**config.mk**
```make
export PLATFORM = ihp-sg13g2
export DESIGN_NAME = softout_llr_pack
export DESIGN_NICKNAME = d
export VERILOG_FILES = /design/src/rtl/softout_llr_pack_pkg.sv /design/src/rtl/softout_llr_pack_fifo.sv /design/src/rtl/softout_llr_pack.sv
export SDC_FILE = /design/constraint.sdc
export NUM_CORES = 1
export LEC_CHECK = 0
export BUFFER_PORTS_ARGS = -buffer_cell sg13g2_buf_1
export CAP_MARGIN = 25
export CORE_ASPECT_RATIO = 0.75
export CORE_UTILIZATION = 58
export DETAILED_ROUTE_END_ITERATION = 8
export PLACE_DENSITY = 0.82
export SLEW_MARGIN = 10
export SYNTH_ARGS = -nofsm -noshare
export SYNTH_HDL_FRONTEND = slang
export SYNTH_SLANG_ARGS = --single-unit
```
**constraint.sdc**
```tcl
create_clock -name clk -period 4.28 [get_ports clk]
set_clock_uncertainty 0.1 [all_clocks]
set_input_delay 0.856 -clock clk [delete_from_list [all_inputs] [get_ports clk]]
set_output_delay 0.856 -clock clk [all_outputs]
set_load 0.05 [all_outputs]
```
**src/rtl/softout_llr_pack_pkg.sv**
```systemverilog
`default_nettype none
// ============================================================================
// Package  : softout_llr_pack_pkg
// Purpose  : Shared constants and helpers for the soft-output LLR packer:
//            default soft/LLR widths, lane count and the symmetric LLR
//            saturation limit.
// Ports    : none (package)
// Revision : 1.0 - initial release
// ============================================================================
package softout_llr_pack_pkg;

   localparam int DEF_SOFT_W  = 31;
   localparam int DEF_LLR_W   = 8;
   localparam int NUM_LANES   = 4;

   // Symmetric limit: the most-negative two's-complement code is never used,
   // so +LIM and -LIM are the only clip values.
   localparam int DEF_LLR_MAX = (1 << (DEF_LLR_W - 1)) - 1;
   localparam int DEF_LLR_MIN = -DEF_LLR_MAX;

   function automatic int llr_max(input int llr_w);
      return (1 << (llr_w - 1)) - 1;
   endfunction

endpackage
`default_nettype wire

```
**src/rtl/softout_llr_pack_fifo.sv**
```systemverilog
`default_nettype none
// ============================================================================
// Module   : softout_llr_pack_fifo
// Purpose  : Synchronous single-clock FIFO holding quantised beats. The head
//            entry is presented combinationally from storage.
// Ports    : clk, rst (sync, active-low)
//            wr_en_i / wdata_i   - write port (never asserted when full)
//            rd_en_i / rdata_o   - read port, rdata_o is the current head
//            count_o             - number of stored entries (0..DEPTH)
// Revision : 1.0 - initial release
// ============================================================================
module softout_llr_pack_fifo #(
   parameter int WIDTH = 40,
   parameter int DEPTH = 4
) (
   input  logic                     clk,
   input  logic                     rst,
   input  logic                     wr_en_i,
   input  logic [WIDTH-1:0]         wdata_i,
   input  logic                     rd_en_i,
   output logic [WIDTH-1:0]         rdata_o,
   output logic [$clog2(DEPTH):0]   count_o
);

   localparam int AW = $clog2(DEPTH);

   logic [WIDTH-1:0] mem_q [DEPTH];
   logic [AW-1:0]    wptr_q;
   logic [AW-1:0]    rptr_q;
   logic [AW:0]      count_q;

   // Storage is not reset: pointers and count define what is valid.
   always_ff @(posedge clk) begin
      if (wr_en_i) begin
         mem_q[wptr_q] <= wdata_i;
      end
   end

   // DEPTH is a power of two, so pointers wrap naturally.
   always_ff @(posedge clk) begin
      if (!rst) begin
         wptr_q  <= '0;
         rptr_q  <= '0;
         count_q <= '0;
      end else begin
         if (wr_en_i) begin
            wptr_q <= wptr_q + 1'b1;
         end
         if (rd_en_i) begin
            rptr_q <= rptr_q + 1'b1;
         end
         case ({wr_en_i, rd_en_i})
            2'b10:   count_q <= count_q + 1'b1;
            2'b01:   count_q <= count_q - 1'b1;
            default: count_q <= count_q;
         endcase
      end
   end

   assign rdata_o = mem_q[rptr_q];
   assign count_o = count_q;

endmodule
`default_nettype wire

```
**src/rtl/softout_llr_pack.sv**
```systemverilog
`default_nettype none
// ============================================================================
// Module   : softout_llr_pack
// Purpose  : Rounds, scales and saturates four signed soft outputs per beat to
//            LLR_W-bit symmetric LLRs with hard decision and saturation flags,
//            buffers them in a small FIFO and delivers them over valid/ready
//            with an end-of-frame marker.
// Ports    : clk, rst (sync, active-low)
//            in_valid/in_ready, soft_out1..soft_out4  - input beat
//            out_valid/out_ready                      - output handshake
//            out_llr[4*LLR_W], out_hard[4], out_sat[4] - head beat lanes
//            out_last                                 - head is last of frame
// Revision : 1.0 - initial release
// ============================================================================
module softout_llr_pack
   import softout_llr_pack_pkg::*;
#(
   parameter int SOFT_W      = DEF_SOFT_W,
   parameter int LLR_W       = DEF_LLR_W,
   parameter int SHIFT       = 10,
   parameter int DEPTH       = 4,
   parameter int FRAME_BEATS = 256
) (
   input  logic                         clk,
   input  logic                         rst,
   input  logic                         in_valid,
   output logic                         in_ready,
   input  logic signed [SOFT_W-1:0]     soft_out1,
   input  logic signed [SOFT_W-1:0]     soft_out2,
   input  logic signed [SOFT_W-1:0]     soft_out3,
   input  logic signed [SOFT_W-1:0]     soft_out4,
   output logic                         out_valid,
   input  logic                         out_ready,
   output logic [NUM_LANES*LLR_W-1:0]   out_llr,
   output logic [NUM_LANES-1:0]         out_hard,
   output logic [NUM_LANES-1:0]         out_sat,
   output logic                         out_last
);

   localparam int YW  = SOFT_W + 1;
   localparam int LW  = NUM_LANES * LLR_W;
   localparam int FW  = LW + 2 * NUM_LANES;
   localparam int CW  = $clog2(DEPTH) + 1;
   localparam int FCW = (FRAME_BEATS > 1) ? $clog2(FRAME_BEATS) : 1;
   localparam int LIM = llr_max(LLR_W);

   localparam logic signed [YW-1:0] RND     = YW'(1) << (SHIFT - 1);
   localparam logic signed [YW-1:0] POS_LIM = YW'(LIM);
   localparam logic signed [YW-1:0] NEG_LIM = -POS_LIM;

   logic signed [SOFT_W-1:0] x [NUM_LANES];
   assign x[0] = soft_out1;
   assign x[1] = soft_out2;
   assign x[2] = soft_out3;
   assign x[3] = soft_out4;

   logic accept;
   assign accept = in_valid && in_ready;

   // ---------------- stage 1: round half-up and arithmetic shift ----------
   logic signed [YW-1:0] s1_y_d [NUM_LANES];
   logic signed [YW-1:0] s1_y_q [NUM_LANES];
   logic [NUM_LANES-1:0] s1_hard_d;
   logic [NUM_LANES-1:0] s1_hard_q;
   logic                 s1_valid_q;

   // One extra bit of headroom keeps x + 2^(SHIFT-1) from overflowing.
   always_comb begin
      for (int i = 0; i < NUM_LANES; i++) begin
         s1_y_d[i]    = ($signed({x[i][SOFT_W-1], x[i]}) + RND) >>> SHIFT;
         s1_hard_d[i] = x[i][SOFT_W-1];
      end
   end

   // ---------------- stage 2: symmetric saturation ------------------------
   logic [LW-1:0]        s2_llr_d;
   logic [NUM_LANES-1:0] s2_sat_d;
   logic [LW-1:0]        s2_llr_q;
   logic [NUM_LANES-1:0] s2_sat_q;
   logic [NUM_LANES-1:0] s2_hard_q;
   logic                 s2_valid_q;

   always_comb begin
      s2_llr_d = '0;
      s2_sat_d = '0;
      for (int i = 0; i < NUM_LANES; i++) begin
         if (s1_y_q[i] > POS_LIM) begin
            s2_llr_d[i*LLR_W +: LLR_W] = POS_LIM[LLR_W-1:0];
            s2_sat_d[i]                = 1'b1;
         end else if (s1_y_q[i] < NEG_LIM) begin
            s2_llr_d[i*LLR_W +: LLR_W] = NEG_LIM[LLR_W-1:0];
            s2_sat_d[i]                = 1'b1;
         end else begin
            s2_llr_d[i*LLR_W +: LLR_W] = s1_y_q[i][LLR_W-1:0];
         end
      end
   end

   // Pipeline never stalls: in_ready reserves FIFO room for in-flight beats.
   always_ff @(posedge clk) begin
      if (!rst) begin
         s1_valid_q <= 1'b0;
         s1_hard_q  <= '0;
         for (int i = 0; i < NUM_LANES; i++) begin
            s1_y_q[i] <= '0;
         end
         s2_valid_q <= 1'b0;
         s2_llr_q   <= '0;
         s2_sat_q   <= '0;
         s2_hard_q  <= '0;
      end else begin
         s1_valid_q <= accept;
         if (accept) begin
            s1_hard_q <= s1_hard_d;
            for (int i = 0; i < NUM_LANES; i++) begin
               s1_y_q[i] <= s1_y_d[i];
            end
         end
         s2_valid_q <= s1_valid_q;
         if (s1_valid_q) begin
            s2_llr_q  <= s2_llr_d;
            s2_sat_q  <= s2_sat_d;
            s2_hard_q <= s1_hard_q;
         end
      end
   end

   // ---------------- output FIFO ------------------------------------------
   logic [FW-1:0] fifo_rdata;
   logic [CW-1:0] fifo_count;
   logic          xfer;

   assign out_valid = (fifo_count != '0);
   assign xfer      = out_valid && out_ready;

   softout_llr_pack_fifo #(
      .WIDTH (FW),
      .DEPTH (DEPTH)
   ) u_fifo (
      .clk     (clk),
      .rst     (rst),
      .wr_en_i (s2_valid_q),
      .wdata_i ({s2_sat_q, s2_hard_q, s2_llr_q}),
      .rd_en_i (xfer),
      .rdata_o (fifo_rdata),
      .count_o (fifo_count)
   );

   // Head storage is not reset, so outputs are forced to zero when empty.
   assign out_llr  = out_valid ? fifo_rdata[LW-1:0]                       : '0;
   assign out_hard = out_valid ? fifo_rdata[LW +: NUM_LANES]              : '0;
   assign out_sat  = out_valid ? fifo_rdata[LW+NUM_LANES +: NUM_LANES]    : '0;

   assign in_ready = rst &&
                     ((int'(fifo_count) + int'(s1_valid_q) + int'(s2_valid_q)) < DEPTH);

   // ---------------- output-side frame counter ----------------------------
   logic [FCW-1:0] fcnt_q;
   logic           at_last;

   assign at_last  = (fcnt_q == FCW'(FRAME_BEATS - 1));
   assign out_last = out_valid && at_last;

   always_ff @(posedge clk) begin
      if (!rst) begin
         fcnt_q <= '0;
      end else if (xfer) begin
         fcnt_q <= at_last ? '0 : fcnt_q + 1'b1;
      end
   end

endmodule
`default_nettype wire

```
==> impl_metrics.json, run 1 <==
{
  "status": "complete, no violations",
  "ys.flop_type": "dfrbpq_1",
  "cts_tree": "built",
  "synth_area_leaders": "dfrbpq_1 (56%), mux2_1 (11%), mux4_1 (5.6%)",
  "synth_area_um2": 27200,
  "cts_setup_buffers": 0,
  "min_period_ns": 2.97,
  "fin_crit_sh_pct": 69.5,
  "drv_slew": 0,
  "cp_max_fo": 8,
  "route.vias.total": 10426,
  "cts_buffer_depth": 3,
  "fin_tns_setup_ns": 0,
  "die_w_um": 285,
  "tapCellCount": 0,
  "ys_seq_area_share_pct": 56.0,
  "port_buffers": 134,
  "max_cap_violations": 0,
  "finalInstanceArea_um2": 32400,
  "final_util_pct": 70.2,
  "die_area_um2": 63400,
  "clock-sinks": 311,
  "syn_inst": 1281,
  "htree_levels": 3,
  "power_mw": 7.06,
  "yosys_warnings": 1,
  "max_freq_mhz": 336,
  "vias_per_cell": 5.84,
  "relSlewSlack_pct": 66.6,
  "final_layout_size_suffix_gt1_share_pct": 3.03,
  "clk_pin_slew_ns": 0.03,
  "fp-row-count": 49,
  "multi_input_area_um2": 11100,
  "synth_cell_types": 31,
  "ys_seq_elements": 311,
  "avgSynthCellArea_um2": 21.2,
  "io_pins": 171,
  "postCtsResizedCells": 0,
  "holdBufCountCts": 0,
  "cp_data_required_time_ns": 3.32,
  "finish.net_count": 1913,
  "yosys.area.top_type_share_pct": 56.0,
  "final-setup-viol-count": 0,
  "grt_pass1_vias": 11030,
  "core_region_area_um2": 46200,
  "hp-class": "register to register",
  "place.gp.congestion": 0.549,
  "antenna_found_initial": 0,
  "drv_fanout": 0,
  "fillers": 1971,
  "postRouteAntennaNets": 0,
  "yosysTopAreaCell": "dfrbpq_1",
  "drc": 0,
  "worstPathArrival_ns": 2.02,
  "dieHeight_um": 223,
  "power_density_nw_per_um2": 218,
  "routedWlPerCell_um": 26.6,
  "dp_hpwl_mm": 36.9,
  "cp-end-kind": "primary output",
  "syn_to_final_growth_pct": 19.3,
  "antennaDiodeCount": 0,
  "p_leak_nw": 1070,
  "worst_slew_pin_slew_ns": 0.838,
  "drt_iter0_markers": 429,
  "rsz0062_at_grt": "no",
  "drt-total-wl_mm": 47.4,
  "clockRootBuffer": "buf_8",
  "placed_area_um2": 30400,
  "hold_viol": 0,
  "seq_area_um2": 15200,
  "start_util_pct": 58.8,
  "grt_max_degree": 9,
  "grt_usage_pct": 9.86,
  "ir_worst_vdd_mv": 4.62,
  "clock_latency_ns": 0.30,
  "crit_path_start_kind": "register",
  "cts_made_buffers": 48,
  "drt_first_pass_iters": 5,
  "overflow": 0,
  "crit_type": "register to primary output",
  "grt_pass1_wl_mm": 74.7
}
cell type report:
class,count,share of cell area (%)
Inverter,15,0.257
Sequential cell,311,47.0
Clock buffer,49,6.25
Clock inverter,1,0.0168
Timing Repair Buffer,234,5.23
Tie cell,311,6.96
Multi-Input combinational cell,864,34.3
critical path, stage by stage (launching register included):
cell	delay, ns
dfrbpq_1	0.33
buf_1	0.36
buf_1	0.42
mux4_1	0.32
nor2b_1	0.08
buf_1	0.21
metrics by stage:
stage,std cells,hold slack (ns),worst slack (ns)
after floorplan,1591,0.174,1.83
after global placement,1735,0.189,1.61
after detailed placement,1735,0.193,1.56
after CTS,1785,0.201,1.28
after global routing,1785,0.214,1.19
final,1785,0.200,1.31
kinds of logic (layout without fill, tap and decap cells):
logic type                count (synthesis)  after routing  synth area share [%]
xor gates and xnor gates                 98             98                  5.23
and+or+nand+nor                         420            420                  14.1
other                                     1            311                0.0267
AOI/OAI and AO/OA                       134            134                  4.52
buffers and inverters                   105            299                  3.01
muxes                                   212            212                  17.1
DFF                                     311            311                  56.0
sequential cells by signal, indices dropped and copies added, names as in the netlist, 3 cells and up, named ones only:
name / cells
s1_hard_q: 4
s1_y_q: 88
u_fifo.mem_q: 160
s2_sat_q: 4
s2_llr_q: 32
fcnt_q: 8
s2_hard_q: 4
u_fifo.count_o: 3
synth_stat cells, drive strengths merged (2+ instances only):
cell and count:
nand2 69, inv 15, xnor2 39, nand3 121, dfrbpq 311, a221oi 2, mux4 40, a21oi 11
xor2 59, nand4 44, or4 9, nor3 12, o21ai 120, and2 35, nor4 20, buf 90
and4 4, and3 2, nor2b 57, mux2 172, nor2 44
path summary, 6_finish.rpt:
check / depth (start not counted) / end / slack, ns / from
worst max-delay path: 5 / out_llr[22] / 1.31 / register
worst min-delay path: 2 / s1_y_q[1][15]$_SDFFCE_PN0P_ / 0.20 / s1_y_q[1][15]$_SDFFCE_PN0P_
worst max register to register: 6 / u_fifo.mem_q[0][13]$_DFFE_PP_ / 2.00 / s2_valid_q$_SDFF_PN0_
worst min register to register: 2 / s1_y_q[1][15]$_SDFFCE_PN0P_ / 0.20 / s1_y_q[1][15]$_SDFFCE_PN0P_
placed cells by master, fill, tap and decap left out:
master / synthesis / routed
o21ai_1: 120 / 120
nor4_2: 3 / 3
or2_1: 1 / 1
nand3b_1: 1 / 1
inv_1: 14 / 15
nor4_1: 17 / 17
inv_2: 1 / 1
buf_8: 0 / 9
buf_16: 0 / 40
and2_1: 35 / 35
a21o_1: 1 / 1
nand3_1: 121 / 121
xor2_1: 59 / 59
nor3_1: 11 / 11
a221oi_1: 2 / 2
nand4_1: 44 / 44
or4_1: 9 / 9
nand2b_1: 1 / 1
xnor2_1: 39 / 39
mux4_1: 40 / 40
nor3_2: 1 / 1
buf_1: 74 / 234
tiehi: 1 / 311
and4_1: 4 / 4
and3_1: 2 / 2
mux2_1: 172 / 172
dfrbpq_1: 311 / 311
nor2_1: 44 / 44
a21oi_1: 11 / 11
nand2_1: 69 / 69
nor2b_1: 57 / 57
power breakdown:
| part | total (mW) | internal, mW | switching, mW |
|---|---|---|---|
| Clock | 2.32 | 1.51 | 0.808 |
| Combinational | 0.491 | 0.246 | 0.244 |
| Sequential | 4.25 | 4.16 | 0.0928 |
metal layers:
layer   global-route usage [%]  wire length (um)
Metal5                       0                 0
Metal4                  0.0830              1170
Metal3                    15.7             21000
Metal2                    24.6             25200
(Power assumes the default switching activity.)
==> inputs of run 2 (changes only) <==
ABC_AREA = 1   (was default)
PLACE_DENSITY = 0.81   (was 0.82)
clock period = 2.8 ns   (was 4.28 ns; I/O delays follow)
==> impl_metrics.json, run 2 <==
{
  "final_util_pct": 71.3,
  "fin_tns_setup_ns": 0,
  "hp-class": "register to register",
  "cp_data_required_time_ns": 2.86,
  "antenna_found_initial": 0,
  "worstPathArrival_ns": 2.41,
  "dieHeight_um": 224,
  "relSlewSlack_pct": 85.3,
  "grt_pass1_wl_mm": 84.4,
  "io_pins": 171,
  "max_freq_mhz": 425,
  "max_cap_violations": 0,
  "core_region_area_um2": 46500,
  "cp-end-kind": "register",
  "route.vias.total": 13167,
  "fin_crit_sh_pct": 84.0,
  "worst_slew_pin_slew_ns": 0.369,
  "synth_cell_types": 24,
  "routedWlPerCell_um": 22.4,
  "final-setup-viol-count": 0,
  "drt-total-wl_mm": 52.8,
  "layout_common_cells": "nand2_1 (323), dfrbpq_1 (311), tiehi (311)",
  "fp-row-count": 49,
  "p_leak_nw": 1000,
  "dp_hpwl_mm": 41.3,
  "grt_max_degree": 9,
  "finish.net_count": 2482,
  "start_util_pct": 59.3,
  "min_period_ns": 2.35,
  "dr_wl_metal3_mm": 21.9,
  "overflow": 0,
  "avgSynthCellArea_um2": 15.2,
  "status": "complete, no violations",
  "fillers": 2196,
  "cts_buffer_depth": 3,
  "antennaDiodeCount": 0,
  "ys_seq_area_share_pct": 55.3,
  "syn_inst": 1816,
  "yosysTopAreaCell": "dfrbpq_1",
  "layout_commonest_cell": "nand2_1",
  "cts_setup_buffers": 0,
  "syn_to_final_growth_pct": 20.2,
  "crit_path_start_kind": "primary input",
  "place.gp.congestion": 0.496,
  "synth_most_common_cell": "nand2_1",
  "clock-sinks": 311,
  "multi_input_area_um2": 10400,
  "port_buffers": 134,
  "largest_register_ffs": 160,
  "synth_area_leaders": "dfrbpq_1 (55%), nand2_1 (8.5%), o21ai_1 (8.4%)",
  "yosys.area.top_type_share_pct": 55.3,
  "wl_metal4_mm": 1.72,
  "drv_fanout": 0,
  "ys.flop_type": "dfrbpq_1",
  "postRouteAntennaNets": 0,
  "top_layer_used": "Metal4",
  "vias_per_cell": 5.59,
  "postCtsResizedCells": 0,
  "wl_metal2_mm": 29.1,
  "clk_pin_slew_ns": 0.03,
  "synth_area_um2": 27600,
  "synth_common_cells": "nand2_1 (323), dfrbpq_1 (311), o21ai_1 (254), inv_1 (203), a21oi_1 (170)",
  "grt_pass1_vias": 13192,
  "cts_tree": "built",
  "htree_levels": 3,
  "ir_worst_vdd_mv": 16.1,
  "top_register": "u_fifo.mem_q",
  "die_area_um2": 64200,
  "final_layout_size_suffix_gt1_share_pct": 3.06,
  "clockRootBuffer": "buf_8",
  "tapCellCount": 0,
  "power_density_nw_per_um2": 384,
  "drv_slew": 0,
  "hold_viol": 0,
  "crit_type": "primary input to register",
  "cts_made_buffers": 48,
  "drc": 0,
  "rsz0062_at_grt": "no",
  "drt_first_pass_iters": 5,
  "die_w_um": 287,
  "drt_iter0_markers": 783,
  "cp_max_fo": 5,
  "seq_area_um2": 15200,
  "grt_usage_pct": 10.7,
  "clock_latency_ns": 0.31,
  "top_regs": "u_fifo.mem_q: 160 flops, s1_y_q: 88 flops, s2_llr_q: 32 flops",
  "holdBufCountCts": 0,
  "yosys_warnings": 1,
  "ys_seq_elements": 311
}
[run 2: changes by cell type after synthesis, moves of 27 or more]
cell / change
a21oi_1: +159
buf_1: +27
inv_1: +189
mux2_1: -172
mux4_1: -40
nand2_1: +254
nand2b_1: +101
nor2_1: +46
nor2b_1: -46
o21ai_1: +134
xnor2_1: -36
xor2_1: -48
[run 2: final timing paths]
| check | cells past startpoint | slack, ns | end | startpoint |
|---|---|---|---|---|
| setup reg to reg | 11 | 0.79 | s1_y_q[3][12]$_SDFFCE_PN0P_ | s2_valid_q$_SDFF_PN0_ |
| hold reg to reg | 2 | 0.18 | u_fifo.mem_q[1][0]$_DFFE_PP_ | u_fifo.mem_q[1][0]$_DFFE_PP_ |
| setup / recovery | 12 | 0.45 | s1_y_q[1][18]$_SDFFCE_PN0P_ | soft_out2[9] |
| hold / removal | 2 | 0.18 | u_fifo.mem_q[1][0]$_DFFE_PP_ | u_fifo.mem_q[1][0]$_DFFE_PP_ |
[run 2: kinds of logic (layout without fill, tap and decap cells)]
logic type                count (synthesis)  after routing  share of synthesized area [%]
AOI/OAI and AO/OA                       441            441                           14.7
xor gates and xnor gates                 14             14                          0.737
buffers and inverters                   307            535                           6.81
DFF                                     311            311                           55.3
other                                     1            311                         0.0263
and+or+nand+nor                         742            742                           22.4
[run 2: power by group]
part | internal [mW] | total, mW | switching [mW]
Clock | 2.31 | 3.56 | 1.26
Combinational | 0.640 | 2.16 | 1.52
Sequential | 6.78 | 6.99 | 0.210
Total | 9.73 | 12.7 | 2.98
[run 2: stage by stage]
stage	instance area [um^2]	total power, mW	setup WS (ns)	hold WS [ns]	std cells
3_5_place_dp	31100	9.17	0.193	0.179	2304
4_1_cts	33100	12.7	0.418	0.187	2354
3_3_place_gp	31100	9.10	0.264	0.175	2304
6_report	33100	12.7	0.449	0.185	2354
2_1_floorplan	29800	8.49	0.534	0.162	2126
5_1_grt	33100	13.1	0.249	0.200	2354
[run 2: cell type report]
class	count	area share, %
inverters	204	3.36
tie cells	311	6.81
multi-input cells	1197	31.5
clock inverters	1	0.0164
flip-flops and latches	311	46.0
repair buffers	281	6.19
clock buffers	49	6.12
[run 2: worst max-delay path, stage by stage]
cell and delay [ns]:
buf_1 0.06, nand2_1 0.11, nor3_2 0.13, nand4_1 0.27, nor3_2 0.16, nand4_1 0.21, nor3_2 0.19, nand3_1 0.16
nor3_2 0.18, nand2_1 0.14, xor2_1 0.13, o21ai_1 0.11
[run 2: per-layer routing]
metal	global-route usage, %	vias up
Metal2	27.5	5867
Metal1	-	6971
Metal5	0	-
Metal3	16.2	329
Metal4	0.0986	0
==> inputs of run 3 (changes only) <==
ABC_AREA = 0   (was 1)
PLACE_DENSITY = 0.82   (was 0.81)
clock period = 2.4 ns   (was 2.8 ns; I/O delays follow)
==> impl_metrics.json, run 3 (synthesis results as in run 1) <==
{
  "start_util_pct": 58.8,
  "die_w_um": 285,
  "cp_max_fo": 7,
  "rsz0062_at_grt": "no",
  "worstPathArrival_ns": 1.57,
  "power_density_nw_per_um2": 386,
  "drt-total-wl_mm": 48.1,
  "grt_usage_pct": 10.0,
  "routedWlPerCell_um": 26.7,
  "drv_slew": 0,
  "place.gp.congestion": 0.563,
  "drv_fanout": 0,
  "holdBufCountCts": 0,
  "final_util_pct": 70.7,
  "crit_path_start_kind": "register",
  "clock-sinks": 311,
  "htree_levels": 3,
  "postCtsResizedCells": 0,
  "worst_slew_pin_slew_ns": 0.508,
  "relSlewSlack_pct": 79.7,
  "max_cap_violations": 0,
  "power_mw": 12.6,
  "layout_common_cells": "dfrbpq_1 (311), tiehi (311), buf_1 (230)",
  "postRouteAntennaNets": 0,
  "dieHeight_um": 223,
  "top_regs": "u_fifo.mem_q: 160 flops, s1_y_q: 88 flops, s2_llr_q: 32 flops",
  "largest_register_ffs": 160,
  "antenna_found_initial": 0,
  "fin_tns_setup_ns": 0,
  "finalInstanceArea_um2": 32700,
  "fin_crit_sh_pct": 89.4,
  "clock_latency_ns": 0.31,
  "io_pins": 171,
  "final-setup-viol-count": 0,
  "max_freq_mhz": 466,
  "route.vias.total": 10443,
  "grt_pass1_wl_mm": 76.0,
  "grt_max_degree": 9,
  "antennaDiodeCount": 0,
  "dr_wl_metal3_mm": 21.7,
  "fp-row-count": 49,
  "status": "complete, no violations",
  "cp_data_required_time_ns": 1.82,
  "placed_area_um2": 30700,
  "finish.net_count": 1932,
  "drt_iter0_markers": 472,
  "die_area_um2": 63400,
  "grt_pass1_vias": 11291,
  "drc": 0,
  "tapCellCount": 0,
  "cp-end-kind": "primary output",
  "top_register": "u_fifo.mem_q",
  "p_leak_nw": 1060,
  "wl_metal2_mm": 25.6,
  "ir_worst_vdd_mv": 4.85,
  "port_buffers": 134,
  "clockRootBuffer": "buf_8",
  "cts_buffer_depth": 3,
  "cts_tree": "built",
  "place_ws_ns": 0.397,
  "clk_pin_slew_ns": 0.02,
  "crit_type": "register to primary output",
  "overflow": 0,
  "drt_first_pass_iters": 5,
  "wl_metal4_um": 787,
  "worst_slack_ns": 0.255,
  "hold_viol": 0,
  "min_period_ns": 2.15,
  "dp_hpwl_mm": 37.9,
  "cts_made_buffers": 48,
  "cts_setup_buffers": 0,
  "vias_per_cell": 5.79,
  "core_region_area_um2": 46200,
  "final_layout_size_suffix_gt1_share_pct": 4.27,
  "syn_to_final_growth_pct": 20.2,
  "hp-class": "register to register"
}
==> run 3: layer usage <==
| layer | track usage, % | up-vias | part of all wire, % |
|---|---|---|---|
| Metal3 | 16.4 | 161 | 45 |
| Metal4 | 0.0553 | 0 | 1.6 |
| Metal5 | 0 | - | 0 |
| Metal2 | 24.6 | 4681 | 53 |
| Metal1 | - | 5601 | - |
==> run 3: layout make-up <==
| class | count | area (um^2) |
|---|---|---|
| Clock buffer | 49 | 2030 |
| Clock inverter | 1 | 5.44 |
| Timing Repair Buffer | 253 | 1950 |
| Inverter | 15 | 83.5 |
| Fill cell | 1954 | 13500 |
| Tie cell | 311 | 2260 |
| Multi-Input combinational cell | 864 | 11100 |
| Sequential cell | 311 | 15200 |
==> run 3: critical path, stage by stage, from the launching register on <==
cell and delay (ns):
dfrbpq_1 0.33, buf_8 0.16, buf_2 0.20, mux4_1 0.30, nor2b_1 0.09, buf_1 0.19
==> run 3: power by group <==
| group | total (mW) | switching [mW] | internal, mW |
|---|---|---|---|
| combinational | 0.891 | 0.441 | 0.450 |
| clock | 4.14 | 1.45 | 2.69 |
| sequential | 7.59 | 0.168 | 7.42 |
==> run 3: worst paths after layout <==
| path | slack, ns | end | startpoint | depth (start not counted) |
|---|---|---|---|---|
| setup / recovery | 0.25 | out_llr[12] | register | 5 |
| hold reg to reg | 0.20 | s1_y_q[0][4]$_SDFFCE_PN0P_ | s1_y_q[0][4]$_SDFFCE_PN0P_ | 2 |
| setup reg to reg | 0.64 | u_fifo.mem_q[0][3]$_DFFE_PP_ | s2_valid_q$_SDFF_PN0_ | 7 |
| hold / removal | 0.20 | s1_y_q[0][4]$_SDFFCE_PN0P_ | s1_y_q[0][4]$_SDFFCE_PN0P_ | 2 |
==> run 3: stage by stage <==
stage | hold slack [ns] | std cells
after floorplan | 0.174 | 1591
after global placement | 0.188 | 1754
after detailed placement | 0.194 | 1754
after CTS | 0.201 | 1804
after global routing | 0.217 | 1804
final | 0.197 | 1804
